<file path="config.mk">
export PLATFORM = asap7
export DESIGN_NAME = mux_arbiter_16
export DESIGN_NICKNAME = d
export VERILOG_FILES = /design/src/rtl/mux_arbiter_16.sv
export SDC_FILE = /design/constraint.sdc
export NUM_CORES = 1
export LEC_CHECK = 0
export BUFFER_PORTS_ARGS = -buffer_cell BUFx2_ASAP7_75t_R
export CAP_MARGIN = 20
export CORE_MARGIN = 1
export CORE_UTILIZATION = 40
export CORNER = TC
export CTS_CLUSTER_DIAMETER = 10
export DETAILED_ROUTE_END_ITERATION = 10
export GPL_TIMING_DRIVEN = 0
export PLACE_DENSITY = 0.7
export SETUP_SLACK_MARGIN = 2.0
export SYNTH_ARGS = -nofsm -noshare
export SYNTH_HDL_FRONTEND = slang
export SYNTH_SLANG_ARGS = --single-unit
export TNS_END_PERCENT = 20
</file>
<file path="constraint.sdc">
# times in ps, capacitances in fF
create_clock -name clk -period 295 [get_ports clk]
set_clock_uncertainty 10 [all_clocks]
set_input_delay 59 -clock clk [delete_from_list [all_inputs] [get_ports clk]]
set_output_delay 59 -clock clk [all_outputs]
set_load 5 [all_outputs]
</file>
<file path="src/rtl/mux_arbiter_16.sv">
// mux_arbiter_16: two-requester round-robin arbiter that drives a registered
// 16-bit shared bus through a mux_16. Each grant lasts one cycle. The word
// selected during the grant is captured on out at the edge that ends the grant.

// 2:1 word mux: sel = 0 passes a, sel = 1 passes b.
module mux_16 (
    input  logic [15:0] a,
    input  logic [15:0] b,
    input  logic        sel,
    output logic [15:0] mux_out
);

    // Pure steering, no state.
    assign mux_out = sel ? b : a;

endmodule

module mux_arbiter_16 (
    input  logic        clk,
    input  logic        reset,
    input  logic        req_a,
    input  logic        req_b,
    input  logic [15:0] a,
    input  logic [15:0] b,
    output logic        gnt_a,
    output logic        gnt_b,
    output logic        sel,
    output logic [15:0] out,
    output logic        out_valid
);

    localparam int unsigned DATA_W = 16;

    typedef enum logic [1:0] {
        IDLE    = 2'd0,
        SERVE_A = 2'd1,
        SERVE_B = 2'd2
    } state_e;

    state_e              state_q, state_d;
    logic                last_b_q, last_b_d;
    logic                gnt_a_q, gnt_a_d;
    logic                gnt_b_q, gnt_b_d;
    logic                sel_q, sel_d;
    logic [DATA_W-1:0]   out_q, out_d;
    logic                out_valid_q, out_valid_d;
    logic [DATA_W-1:0]   mux_out;

    // The only path from a/b to the bus register.
    mux_16 u_mux (
        .a       (a),
        .b       (b),
        .sel     (sel_q),
        .mux_out (mux_out)
    );

    // State register and registered grant/select/bus outputs.
    always_ff @(posedge clk or posedge reset) begin
        if (reset) begin
            state_q     <= IDLE;
            last_b_q    <= 1'b1;
            gnt_a_q     <= 1'b0;
            gnt_b_q     <= 1'b0;
            sel_q       <= 1'b0;
            out_q       <= '0;
            out_valid_q <= 1'b0;
        end else begin
            state_q     <= state_d;
            last_b_q    <= last_b_d;
            gnt_a_q     <= gnt_a_d;
            gnt_b_q     <= gnt_b_d;
            sel_q       <= sel_d;
            out_q       <= out_d;
            out_valid_q <= out_valid_d;
        end
    end

    // Next-state arbitration; ties go to whichever side was not served last.
    always_comb begin
        state_d  = IDLE;
        last_b_d = last_b_q;
        unique case ({req_a, req_b})
            2'b10:   state_d = SERVE_A;
            2'b01:   state_d = SERVE_B;
            2'b11:   state_d = last_b_q ? SERVE_A : SERVE_B;
            default: state_d = IDLE;
        endcase
        if (state_d == SERVE_A) begin
            last_b_d = 1'b0;
        end else if (state_d == SERVE_B) begin
            last_b_d = 1'b1;
        end
    end

    // Grant and select decode of the next state, so they register with it.
    always_comb begin
        gnt_a_d = 1'b0;
        gnt_b_d = 1'b0;
        sel_d   = 1'b0;
        case (state_d)
            SERVE_A: gnt_a_d = 1'b1;
            SERVE_B: begin
                gnt_b_d = 1'b1;
                sel_d   = 1'b1;
            end
            default: ;
        endcase
    end

    // Bus capture: load the muxed word at the edge that ends a grant cycle.
    always_comb begin
        out_d       = out_q;
        out_valid_d = 1'b0;
        if (state_q == SERVE_A || state_q == SERVE_B) begin
            out_d       = mux_out;
            out_valid_d = 1'b1;
        end
    end

    assign gnt_a     = gnt_a_q;
    assign gnt_b     = gnt_b_q;
    assign sel       = sel_q;
    assign out       = out_q;
    assign out_valid = out_valid_q;

endmodule

</file>
# Word level (Yosys, flattened, before mapping)
# Cells that the tools add are included.
# word_totals
out_inout_bits	20
register_bits	22
inputBits	36
# op_classes
muxes	8
reduce_logical	2
eq_ne	7
# ops
cell	n
$mux W16	1
$eq A2 B2 Y1 const B	4
$eq A2 B1 Y1 const B	3
$pmux W2 S3	1
$mux W1	5
$mux W2	1
$reduce_bool A2 Y1	1
$logic_or A1 B1 Y1	1

# Longest topological paths before layout
# Gate-level depths: netlist of the first run.
# logic_depth
ltp_word	5
depth_mapped	5

# Hierarchy
# A second synthesis of the first run with hierarchy kept.
# unflattened
hier_cells	119
area_unflattened_um2	15.819
# modules_own_cells
mod	cells_each	instances	area_per_inst_um2	seq_area_each_um2
mux_arbiter_16	84	1	12.553	7.582
mux_16	35	1	3.266	0.000

# Worst setup path after synthesis of the first run
# No wires, ideal clock.
# synth_timing
kind	register to register
start	register sel_q (netlist: sel)
end	register out_q[10] (netlist: out[10])
path_stages_with_launch	6
setup_ps	21.3
setup_slack_ps	77.0
synth_period_minus_slack_ps	218.0
required_ps	263.7
arrival_ps	186.7
cell_sequence	DFFASRHQNx1 > BUFx6f > INVx2 > AND2x2 > BUFx2 > AO221x1
# synth_between
elab_chain_len	1
# synth_rtl
item	line	text
from (decl)	44	logic sel_q, sel_d;
from (signal assigned)	72	sel_q <= sel_d;
$mux W16	14	assign mux_out = sel ? b : a;
to (signal assigned)	73	out_q <= out_d;
to (decl)	45	logic [DATA_W-1:0] out_q, out_d;
# Every way passes these cells.
# A chain may end at the register's enable or synchronous reset.

# Worst setup path in the final report of the first run
# layout_timing
start	register sel_q (netlist: sel)
end	output port sel
# layout_lines
item	line	text
to (decl)	27	output logic sel,
# No word-level cell between the ends.

==> results of run 1 <==
## worst max-delay path by stage
stage               slack (ps)                   to     startpoint  depth (start not counted)
floorplan                   77  out[10]$_DFFE_PP0P_  sel$_DFF_PP0_                          5
global placement            75   out[9]$_DFFE_PP0P_  sel$_DFF_PP0_                          5
detailed placement          73   out[9]$_DFFE_PP0P_  sel$_DFF_PP0_                          5
CTS                         23                  sel  sel$_DFF_PP0_                          4
global route                15                  sel  sel$_DFF_PP0_                          4
finish                      25                  sel  sel$_DFF_PP0_                          4
## final cells by class
type / count / area [um^2] / area share
timing repair buffer: 55 / 4.010 / 0.1859
buffer: 7 / 0.8165 / 0.03786
clock buffer: 4 / 0.3937 / 0.01826
tap: 44 / 1.283 / 0.05950
tie: 20 / 0.8748 / 0.04057
sequential: 20 / 7.582 / 0.3516
multi-input combinational: 51 / 5.613 / 0.2603
inverter: 22 / 0.9914 / 0.04598
## state kept, by name, summed over array words and instances, names as in the netlist
name and count:
out_valid 1, sel 1, last_b_q 1, state_q 1, out 16
## synth_stat cells
cell         instances  area [um^2]
OA21x2               2       0.2041
NAND2x1              5       0.4374
OR2x2                2       0.1750
BUFx4f               1       0.1166
AO31x2               1       0.2333
BUFx12f              1       0.2624
XOR2x2               1       0.1604
AND2x2               3       0.2624
INVx1               20       0.8748
DFFASRHQNx1         20        7.582
OA211x2              4       0.4666
AO221x1             12        1.750
INVx2                2       0.1166
TIEHIx1              1      0.04374
NOR2x1              15        1.312
AO21x1               3       0.2624
BUFx6f               1       0.1458
BUFx2                4       0.2916
AOI21x1              3       0.3499
## cell usage in the layout (no fill, tap or decap), drive strengths merged
cell / synthesis / layout
AND2: 3 / 3
INV: 22 / 22
AO221: 12 / 12
OA211: 4 / 4
AO21: 3 / 3
TIEHI: 1 / 20
AO31: 1 / 1
OR2: 2 / 2
OA21: 2 / 2
XOR2: 1 / 1
DFFASRHQN: 20 / 20
BUF: 7 / 66
NOR2: 15 / 15
AOI21: 3 / 3
NAND2: 5 / 5
## report_power, final
part	switching [mW]	total, mW	internal, mW
clock network	0.0239	0.0457	0.0218
registers	0.0107	0.0986	0.0880
logic	0.0626	0.109	0.0461
## worst max-delay path, cell delays in order (launching register included)
cell and delay (ps):
DFFASRHQNx1 65, BUFx6f 26, INVx2 16, BUFx2 21, BUFx2 26
## routing by layer
| metal | up-vias | routed length, um |
|---|---|---|
| M7 | - | 0 |
| M4 | 44 | 26 |
| M5 | 0 | 42 |
| M1 | 462 | - |
| M2 | 628 | 98 |
| M3 | 91 | 151 |
| M6 | 0 | 0 |
## cells by family after synthesis
logic type / Yosys count
DFF: 20
and+or+nand+nor: 25
other: 1
AOI/OAI and AO/OA: 25
xor gates and xnor gates: 1
buffers and inverters: 29
## through the flow
step	setup slack, ps	cells
2_1_floorplan	77.01	120
4_1_cts	22.98	223
6_report	25.15	223
5_1_grt	15.05	223
3_3_place_gp	75.02	219
3_5_place_dp	73.02	219
==> metrics.md, run 1 <==
| Metric | Value |
|---|---|
| WS Path Type | `flop to primary output` |
| Core Box Area | `36.25 um^2` |
| Ports | `56` |
| Post-DRT Antenna Nets | `0` |
| Hold path startpoint | `req_a` |
| Fmax | `3.706 GHz` |
| Pwr/cell area | `11730 nW/um^2` |
| Area share of fa/ha/maj cells after synthesis | `0` |
| First-pass GRT wire length | `531 um` |
| Power Total | `0.2530 mW` |
| Largest net degree at the start of global routing | `21` |
| Crit path capture type | `primary output` |
| N_diodes | `0` |
| Crit path DAT | `201 ps` |
| Root Driver | `BUFx2` |
| Reg2reg end | `out[9]$_DFFE_PP0P_` |
| Most Crowded Layer GR | `M3` |
| Least-Margin Pin Slew | `168.4 ps` |
| Hold endpoint | `state_q[0]$_DFF_PP0_` |
| Max Slew Vio Count | `0` |
| FP Rows | `22` |
| Setup TNS | `0 ps` |
| Syn_area_per_cell | `0.1490 um^2` |
| Die Wd | `8.133 um` |
| Grt ovf | `0` |
| DR DRC count | `0` |
| Rel. slew slack | `0.4738` |
| Leak pwr | `13.15 nW` |
| Placed Area | `21.17 um^2` |
| Max_cap viols | `0` |
| YS warnings | `1` |
| Global-route usage over all layers | `0.06338` |
| Routed wire length | `319 um` |
| M4 GRT Util | `0.02372` |
| RSZ-0062 raised after global routing | `no` |
| Cell area after synthesis | `15.05 um^2` |
| Crit Path Max Fanout | `7` |
| Grt M3 use | `0.1218` |
| Die area | `66.15 um^2` |
| Status | `completed` |
| Clock transition at path regs | `31 ps` |
| Simple-Gate Fraction of Synth Area | `0.1453` |
| Vias per cell | `5.493` |
| Largest family of logic cells by synthesized area | `compound AO/OA/AOI/OAI gates` |
| Share of cells above drive strength 1 | `0.4525` |
| Worst-Skew Late Latency | `45 ps` |
| Initial Util | `0.4151` |
| Fill cells | `214` |
| CTS Sinks | `20` |
| H-Tree Depth | `1` |
| Syn Inst Count | `101` |
| Max Root-Sink Buffers | `2` |
| Post CTS Setup Buffer Count | `0` |
| Num CTS Buffers | `3` |
| Hold Crit Depth | `2` |
| Crit path required time | `226 ps` |
| Post-route cell area | `21.56 um^2` |
| Worst IR Drop VDD | `3.461 mV` |
| Avg WL per Cell | `1.430 um` |
| Post-synthesis sequential area ratio | `0.5039` |
| Synth-to-layout area growth | `43.31%` |
| Post-CTS Hold Fix Bufs | `0` |
| M2 usage | `0.1167` |
| Fin. Hold Viols | `0` |
| Detailed router's first-iteration violation count | `33` |
| Tmin final | `269.8 ps` |
| CTS tree | `done` |
| FF-to-FF Start | `sel$_DFF_PP0_` |
| Die outline height | `8.133 um` |
| Port bufs | `55` |
| GPL Wtd Cong | `0.5210` |
| # nets final | `216` |
| Worst reg2reg path depth | `5` |
| XOR/XNOR share of the synthesized area | `0.01066` |
| HPWL after DPL | `264.8 um` |
| Tcrit/Tclk final | `0.9147` |
| Worst setup SP type | `flop` |
| DR pass1 iterations | `4` |
| Register-to-Register Setup Slack | `71 ps` |
| Utilization after layout | `0.5949` |
| Vias in the first global route | `1246` |
| Via count | `1225` |
| Compound-gate portion of the synthesized area | `0.2171` |
| Hold Crit Class | `primary input to flop` |
| Worst hold slack | `16.55 ps` |
| Final setup viols | `0` |
| Cts repair resizes | `0` |
| Yosys reg bits | `20` |
| Library cells used by synthesis | `19` |
(Power assumes the default switching activity.)
==> inputs of run 2 (changes only) <==
--- a/config.mk
+++ b/config.mk
@@ -14,6 +14,7 @@
 export DETAILED_ROUTE_END_ITERATION = 10
 export GPL_TIMING_DRIVEN = 0
 export PLACE_DENSITY = 0.7
+export REMOVE_ABC_BUFFERS = 1
 export SETUP_SLACK_MARGIN = 2.0
 export SYNTH_ARGS = -nofsm -noshare
 export SYNTH_HDL_FRONTEND = slang
==> metrics.md, run 2 (synthesized netlist as in run 1, its figures left out) <==
| Metric | Value |
|---|---|
| Worst reg2reg path depth | `3 (was 5)` |
| Rel. slew slack | `0.4665 (was 0.4738)` |
| Post-CTS Hold Fix Bufs | `0 (unchanged)` |
| Grt ovf | `0 (unchanged)` |
| Crit path DAT | `209 ps (was 201 ps)` |
| Crit Path Max Fanout | `7 (unchanged)` |
| Die outline height | `8.133 um (unchanged)` |
| Crit path max-delay cell type | `DFFASRHQNx1 (unchanged)` |
| WS Path Type | `flop to primary output (unchanged)` |
| Port bufs | `55 (unchanged)` |
| Hold Crit Class | `primary input to flop (unchanged)` |
| Die area | `66.15 um^2 (unchanged)` |
| Final setup viols | `0 (unchanged)` |
| FF-to-FF Start | `sel$_DFF_PP0_ (unchanged)` |
| FP Rows | `22 (unchanged)` |
| Detailed router's first-iteration violation count | `85 (was 33)` |
| Via count | `1161 (was 1225)` |
| Worst setup SP type | `flop (unchanged)` |
| Status | `completed (unchanged)` |
| Routed wl M3 | `143 um (was 151 um)` |
| Max Slew Vio Count | `0 (unchanged)` |
| Max reg flops | `16 (unchanged)` |
| Leak pwr | `12.11 nW (was 13.15 nW)` |
| Worst-Skew Late Latency | `47 ps (was 45 ps)` |
| # nets final | `211 (was 216)` |
| Pwr/cell area | `11450 nW/um^2 (was 11730 nW/um^2)` |
| Wl on M2 | `85 um (was 98 um)` |
| Most common cell after layout, fill and taps aside | `BUFx2 (unchanged)` |
| Reg2reg end | `out[10]$_DFFE_PP0P_ (was out[9]$_DFFE_PP0P_)` |
| N_diodes | `0 (unchanged)` |
| Post-Place Cells | `212 (was 219)` |
| HPWL after DPL | `246.6 um (was 264.8 um)` |
| Hold path startpoint | `req_a (unchanged)` |
| Avg WL per Cell | `1.404 um (was 1.430 um)` |
| Final Non-Filler Cells | `218 (was 223)` |
| Fin. Hold Viols | `0 (unchanged)` |
| Fmax | `3.599 GHz (was 3.706 GHz)` |
| Global-route usage over all layers | `0.06054 (was 0.06338)` |
| Largest stage delay, worst path | `95 ps (was 65 ps)` |
| First-pass GRT wire length | `508 um (was 531 um)` |
| Die Wd | `8.133 um (unchanged)` |
| GPL Wtd Cong | `0.4778 (was 0.5210)` |
| Crit path required time | `226 ps (about the same)` |
| Num CTS Buffers | `3 (unchanged)` |
| Largest net degree at the start of global routing | `21 (unchanged)` |
| Least-Margin Pin Slew | `170.7 ps (was 168.4 ps)` |
| Worst path cell trace | `INVx2 -> BUFx2 (was BUFx6f -> INVx2 -> BUFx2 -> BUFx2)` |
| Routed wire length | `306 um (was 319 um)` |
| CTS tree | `done (unchanged)` |
| Max Root-Sink Buffers | `2 (unchanged)` |
| RSZ-0062 raised after global routing | `no (unchanged)` |
| CTS Sinks | `20 (unchanged)` |
| Initial Util | `0.4151 (unchanged)` |
| Tcrit/Tclk final | `0.9420 (was 0.9147)` |
| Post CTS Setup Buffer Count | `2 (was 0)` |
| Hold Crit Depth | `2 (unchanged)` |
| Fill cells | `218 (was 214)` |
| Vias per cell | `5.326 (was 5.493)` |
| Vias in the first global route | `1218 (was 1246)` |
| Leading cell types in the layout, fill and taps excluded | `BUFx2 (58), INVx1 (20), DFFASRHQNx1 (20), TIEHIx1 (20), NOR2x1 (15) (was BUFx2 (62), INVx1 (20), DFFASRHQNx1 (20), TIEHIx1 (20), NOR2x1 (15))` |
| Worst IR Drop VDD | `3.482 mV (was 3.461 mV)` |
| Ports | `56 (unchanged)` |
| Tmin final | `277.9 ps (was 269.8 ps)` |
| Post-route cell area | `20.82 um^2 (was 21.56 um^2)` |
| DR DRC count | `0 (unchanged)` |
| H-Tree Depth | `1 (unchanged)` |
| Crit path capture type | `primary output (unchanged)` |
| Root Driver | `BUFx2 (unchanged)` |
| Max_cap viols | `0 (unchanged)` |
| FF/Latch Area | `7.582 um^2 (unchanged)` |
| Setup TNS | `0 ps (unchanged)` |
| Core Box Area | `36.25 um^2 (unchanged)` |
| Register-to-Register Setup Slack | `57 ps (was 71 ps)` |
| Clock transition at path regs | `35 ps (was 31 ps)` |
| Post-DRT Antenna Nets | `0 (unchanged)` |
| M4 Routed Length | `33 um (was 26 um)` |
| Placed Area | `20.35 um^2 (was 21.17 um^2)` |
| DR pass1 iterations | `4 (unchanged)` |
| Share of cells above drive strength 1 | `0.4368 (was 0.4525)` |
| Multi-input logic area | `5.613 um^2 (unchanged)` |
| Cts repair resizes | `0 (unchanged)` |
| Hold endpoint | `state_q[0]$_DFF_PP0_ (unchanged)` |
| Synth-to-layout area growth | `38.37% (was 43.31%)` |
run 2: power breakdown:
group,total [mW],switching [mW],internal (mW)
Sequential,0.0998,0.0119,0.0879
Combinational,0.101,0.0599,0.0414
Clock,0.0373,0.0253,0.0120
Total,0.238,0.0971,0.141
run 2: area by class of cell:
class | count | share of cell area
clock inverter | 1 | 0.003501
clock buffer | 3 | 0.01050
tap | 44 | 0.06162
multi-input combinational | 51 | 0.2696
inverter | 22 | 0.04762
timing repair buffer | 57 | 0.2010
sequential | 20 | 0.3641
tie | 20 | 0.04202
run 2: metal layers:
layer / up-vias / part of all wire / track usage
M4: 41 / 0.11 / 0.01748
M2: 579 / 0.28 / 0.1083
M3: 89 / 0.47 / 0.1175
M1: 452 / - / -
M5: 0 / 0.14 / 0.05767
M6: 0 / 0 / 0
M7: - / 0 / 0
run 2: worst max-delay path by stage:
stage	from	endpoint	cells past startpoint
6_report	sel$_DFF_PP0_	gnt_b	2
5_1_grt	sel$_DFF_PP0_	gnt_b	2
4_1_cts	sel$_DFF_PP0_	gnt_b	2
3_5_place_dp	state_q[0]$_DFF_PP0_	out[7]$_DFFE_PP0P_	3
3_3_place_gp	state_q[0]$_DFF_PP0_	out[7]$_DFFE_PP0P_	3
2_1_floorplan	state_q[0]$_DFF_PP0_	out[10]$_DFFE_PP0P_	3
run 2: through the flow:
| step | power [mW] | worst slack [ps] | hold slack (ps) | utilization |
|---|---|---|---|---|
| finish | 0.2384 | 17.12 | 12.85 | 0.5744 |
| global route | 0.2480 | 8.903 | 9.542 | 0.5744 |
| CTS | 0.2410 | 14.48 | 10.93 | 0.5744 |
| detailed placement | 0.2034 | 30.07 | 66.58 | 0.5615 |
| global placement | 0.2021 | 31.56 | 65.04 | 0.5615 |
| floorplan | 0.1718 | 43.69 | 51.93 | - |
run 2: worst max-delay path, delay by kind of cell, from the launching register on:
| family | cells | cell delay (ps) |
|---|---|---|
| DFF | 1 | 95 |
| buffers and inverters | 2 | 66 |
==> inputs of run 3 (changes only) <==
--- a/config.mk
+++ b/config.mk
@@ -8,15 +8,17 @@
 export BUFFER_PORTS_ARGS = -buffer_cell BUFx2_ASAP7_75t_R
 export CAP_MARGIN = 20
 export CORE_MARGIN = 1
-export CORE_UTILIZATION = 40
+export CORE_UTILIZATION = 30
 export CORNER = TC
 export CTS_CLUSTER_DIAMETER = 10
 export DETAILED_ROUTE_END_ITERATION = 10
 export GPL_TIMING_DRIVEN = 0
-export PLACE_DENSITY = 0.7
+export PLACE_DENSITY = 0.56
 export REMOVE_ABC_BUFFERS = 1
 export SETUP_SLACK_MARGIN = 2.0
 export SYNTH_ARGS = -nofsm -noshare
 export SYNTH_HDL_FRONTEND = slang
+export SYNTH_HIERARCHICAL = 1
+export SYNTH_MINIMUM_KEEP_SIZE = 0
 export SYNTH_SLANG_ARGS = --single-unit
 export TNS_END_PERCENT = 20
==> metrics.md, run 3 <==
| Metric | Value |
|---|---|
| Post-synthesis sequential area ratio | `0.4793 (was 0.5039)` |
| Detailed router's first-iteration violation count | `45 (was 85)` |
| Clock power share | `0.165 (was 0.156)` |
| Vias in the first global route | `1194 (was 1218)` |
| Vias per cell | `4.885 (was 5.326)` |
| Hold endpoint | `state_q[0]$_DFF_PP0_ (unchanged)` |
| Max reg flops | `16 (unchanged)` |
| Yosys top cell by area | `DFFASRHQNx1 (unchanged)` |
| Pwr/cell area | `12700 nW/um^2 (was 11450 nW/um^2)` |
| DR DRC count | `0 (unchanged)` |
| Post CTS Setup Buffer Count | `0 (was 2)` |
| Fin. Hold Viols | `0 (unchanged)` |
| M4 GRT Util | `0.02455 (was 0.01748)` |
| WS Path Type | `flop to primary output (unchanged)` |
| Crit path required time | `226 ps (about the same)` |
| Leak pwr | `14.18 nW (was 12.11 nW)` |
| Via count | `1187 (was 1161)` |
| Top cells by area, synth | `DFFASRHQNx1 (48%), AO21x2 (13%), AND2x2 (9.4%) (was DFFASRHQNx1 (50%), AO221x1 (12%), NOR2x1 (8.7%))` |
| Status | `completed (unchanged)` |
| Comb pwr share | `0.456 (was 0.425)` |
| Post-DRT Antenna Nets | `0 (unchanged)` |
| Max Root-Sink Buffers | `2 (unchanged)` |
| N_diodes | `0 (unchanged)` |
| DR pass1 iterations | `3 (was 4)` |
| Routed wire length | `323 um (was 306 um)` |
| HPWL after DPL | `242.1 um (was 246.6 um)` |
| Die area | `85.77 um^2 (was 66.15 um^2)` |
| Crit path DAT | `203 ps (was 209 ps)` |
| Register share of total power | `0.380 (was 0.419)` |
| Avg WL per Cell | `1.329 um (was 1.404 um)` |
| Rel. slew slack | `0.4642 (was 0.4665)` |
| Most numerous cell in the Yosys netlist | `INVx1` |
| Largest stage delay, worst path | `72 ps (was 95 ps)` |
| Global-route usage over all layers | `0.04848 (was 0.06054)` |
| Grt M3 use | `0.08406 (was 0.1175)` |
| CTS tree | `done (unchanged)` |
| Post-Place Cells | `239 (was 212)` |
| Clock transition at path regs | `33 ps (was 35 ps)` |
| H-Tree Depth | `1 (unchanged)` |
| Worst path cell trace | `INVx2 -> BUFx2 (unchanged)` |
| Yosys reg bits | `20 (unchanged)` |
| Max Slew Vio Count | `0 (unchanged)` |
| Worst-Skew Late Latency | `46 ps (was 47 ps)` |
| Register-to-Register Setup Slack | `53 ps (was 57 ps)` |
| Crit path capture type | `primary output (unchanged)` |
| Largest net degree at the start of global routing | `34 (was 21)` |
| Core Box Area | `50.42 um^2 (was 36.25 um^2)` |
| M2 usage | `0.1108 (was 0.1083)` |
| Final Non-Filler Cells | `243 (was 218)` |
| Fmax | `3.680 GHz (was 3.599 GHz)` |
| Leading cell types in the layout, fill and taps excluded | `BUFx2 (58), INVx1 (21), AO21x2 (20), DFFASRHQNx1 (20), TIEHIx1 (20) (was BUFx2 (58), INVx1 (20), DFFASRHQNx1 (20), TIEHIx1 (20), NOR2x1 (15))` |
| Hold Crit Depth | `2 (unchanged)` |
| Post-synth top flop | `DFFASRHQNx1 (unchanged)` |
| Library cells used by synthesis | `15 (was 19)` |
| Worst reg2reg path depth | `2 (was 3)` |
| Most common cell after layout, fill and taps aside | `BUFx2 (unchanged)` |
| Ports | `56 (unchanged)` |
| Hold path startpoint | `req_a (unchanged)` |
| CTS Sinks | `20 (unchanged)` |
| Tmin final | `271.7 ps (was 277.9 ps)` |
| Num CTS Buffers | `3 (unchanged)` |
| Buf/Inv on CP | `2 (unchanged)` |
| DP Worst Slack | `37.76 ps (was 30.07 ps)` |
| Least-Margin Pin Slew | `171.5 ps (was 170.7 ps)` |
| Synth-to-layout area growth | `38.25% (was 38.37%)` |
| Cell area after synthesis | `15.82 um^2 (was 15.05 um^2)` |
| Worst setup SP type | `flop (unchanged)` |
| Crit Path Max Fanout | `19 (was 7)` |
| Reg2reg end | `out[14]$_DFFE_PP0P_ (was out[10]$_DFFE_PP0P_)` |
| Net Sw Power | `0.1088 mW (was 0.09710 mW)` |
| Internal power | `0.1690 mW (was 0.1413 mW)` |
| FP Rows | `26 (was 22)` |
| Most Crowded Layer GR | `M2 (was M3)` |
| Syn Inst Count | `119 (was 101)` |
| # nets final | `228 (was 211)` |
| YS warnings | `33 (was 1)` |
| Syn_area_per_cell | `0.1329 um^2 (was 0.1490 um^2)` |
| Worst path depth | `2 (unchanged)` |
| Initial Util | `0.3138 (was 0.4151)` |
| First-pass GRT wire length | `540 um (was 508 um)` |
| Worst IR Drop VDD | `1.863 mV (was 3.482 mV)` |
| FFs w/ async S/R, synth | `1.000 (unchanged)` |
| Grt ovf | `0 (unchanged)` |
| Setup TNS | `0 ps (unchanged)` |
| Worst setup margin | `23.27 ps (was 17.12 ps)` |
| Share of the synthesized area in the top cell type | `0.4793 (was 0.5039)` |
| RSZ-0062 raised after global routing | `no (unchanged)` |
| Top cells by count, synth | `INVx1 (22), AO21x2 (20), DFFASRHQNx1 (20) (was DFFASRHQNx1 (20), INVx1 (20), NOR2x1 (15))` |
| Hold Crit Class | `primary input to flop (unchanged)` |
| Switching Fraction | `0.3916 (was 0.4072)` |
| Fill cells | `305 (was 218)` |
| Root Driver | `BUFx2 (unchanged)` |
| Final setup viols | `0 (unchanged)` |
| Max_cap viols | `0 (unchanged)` |
| Share of cells above drive strength 1 | `0.5288 (was 0.4368)` |
| Crit path max-delay cell type | `DFFASRHQNx1 (unchanged)` |
| FF-to-FF Start | `sel$_DFF_PP0_ (unchanged)` |
| Port bufs | `55 (unchanged)` |
| Tcrit/Tclk final | `0.9211 (was 0.9420)` |
| Die Wd | `9.261 um (was 8.133 um)` |
| Utilization after layout | `0.4338 (was 0.5744)` |
| Die outline height | `9.261 um (was 8.133 um)` |
| FF/Latch Area | `7.582 um^2 (unchanged)` |
| GPL Wtd Cong | `0.5177 (was 0.4778)` |
| Top Family by Delay on Critical Path | `buffers and inverters (was flip-flops)` |
| Multi-input logic area | `6.430 um^2 (was 5.613 um^2)` |
[run 3: changes by cell type in the layout (fill, tap and decap cells not counted), moves of 3 or more]
cell	delta
AO221x1	-12
AO21x2	+20
AND2x2	+14
AOI21x1	-3
AO21x1	+9
NAND2x1	-4
OA211x2	-4
[run 3: worst reg2reg max path, stage delays in order, from the launching register on]
cell and delay [ps]:
DFFASRHQNx1 72, XOR2x2 97, AO21x2 48
[run 3: final cells by class]
class | instances | share of cell area
inverter | 23 | 0.04867
tap | 52 | 0.06933
sequential | 20 | 0.3467
multi-input combinational | 69 | 0.2940
tie | 20 | 0.04000
clock buffer | 4 | 0.01800
timing repair buffer | 55 | 0.1833
[run 3: logic make-up after synthesis]
family / share of synthesized area
compound gates: 0.2083
xor+xnor: 0.01014
buf+inv: 0.1115
flops: 0.4793
other cells: 0.002765
simple gates: 0.1880
[run 3: repair_timing]
action                                 in CTS  in global routing
setup endpoints to repair                   2                  0
endpoints found under the hold margin       0                  0
hold buffers                                0                  0
gates resized for setup                     1                  0
[run 3: worst max-delay path by stage]
stage                        startpoint                  end  slack, ps
after floorplan           sel$_DFF_PP0_  out[10]$_DFFE_PP0P_         31
after detailed placement  sel$_DFF_PP0_   out[7]$_DFFE_PP0P_         38
after CTS                 sel$_DFF_PP0_                  sel         20
after global placement    sel$_DFF_PP0_  out[12]$_DFFE_PP0P_         41
after global routing      sel$_DFF_PP0_                  sel         12
final                     sel$_DFF_PP0_                  sel         23
[run 3: power by group through the flow]
stage / combinational, mW / clock, mW / sequential (mW)
CTS: 0.128 / 0.0475 / 0.106
detailed placement: 0.128 / 0 / 0.108
finish: 0.127 / 0.0457 / 0.105
global route: 0.133 / 0.0501 / 0.107
floorplan: 0.0930 / 0 / 0.107
global placement: 0.127 / 0 / 0.108
[run 3: routing by layer]
layer	part of all wire	routed length [um]
M5	0.059	19
M7	0	0
M3	0.41	132
M4	0.099	32
M2	0.43	138
M6	0	0
[run 3: per-stage QoR]
stage,hold slack (ps),power (mW),instance area (um^2)
CTS,13.48,0.2811,21.87
global placement,66.46,0.2351,21.46
floorplan,51.93,0.1997,15.94
finish,15.34,0.2777,21.87
detailed placement,66.94,0.2357,21.46
global route,10.51,0.2897,21.87
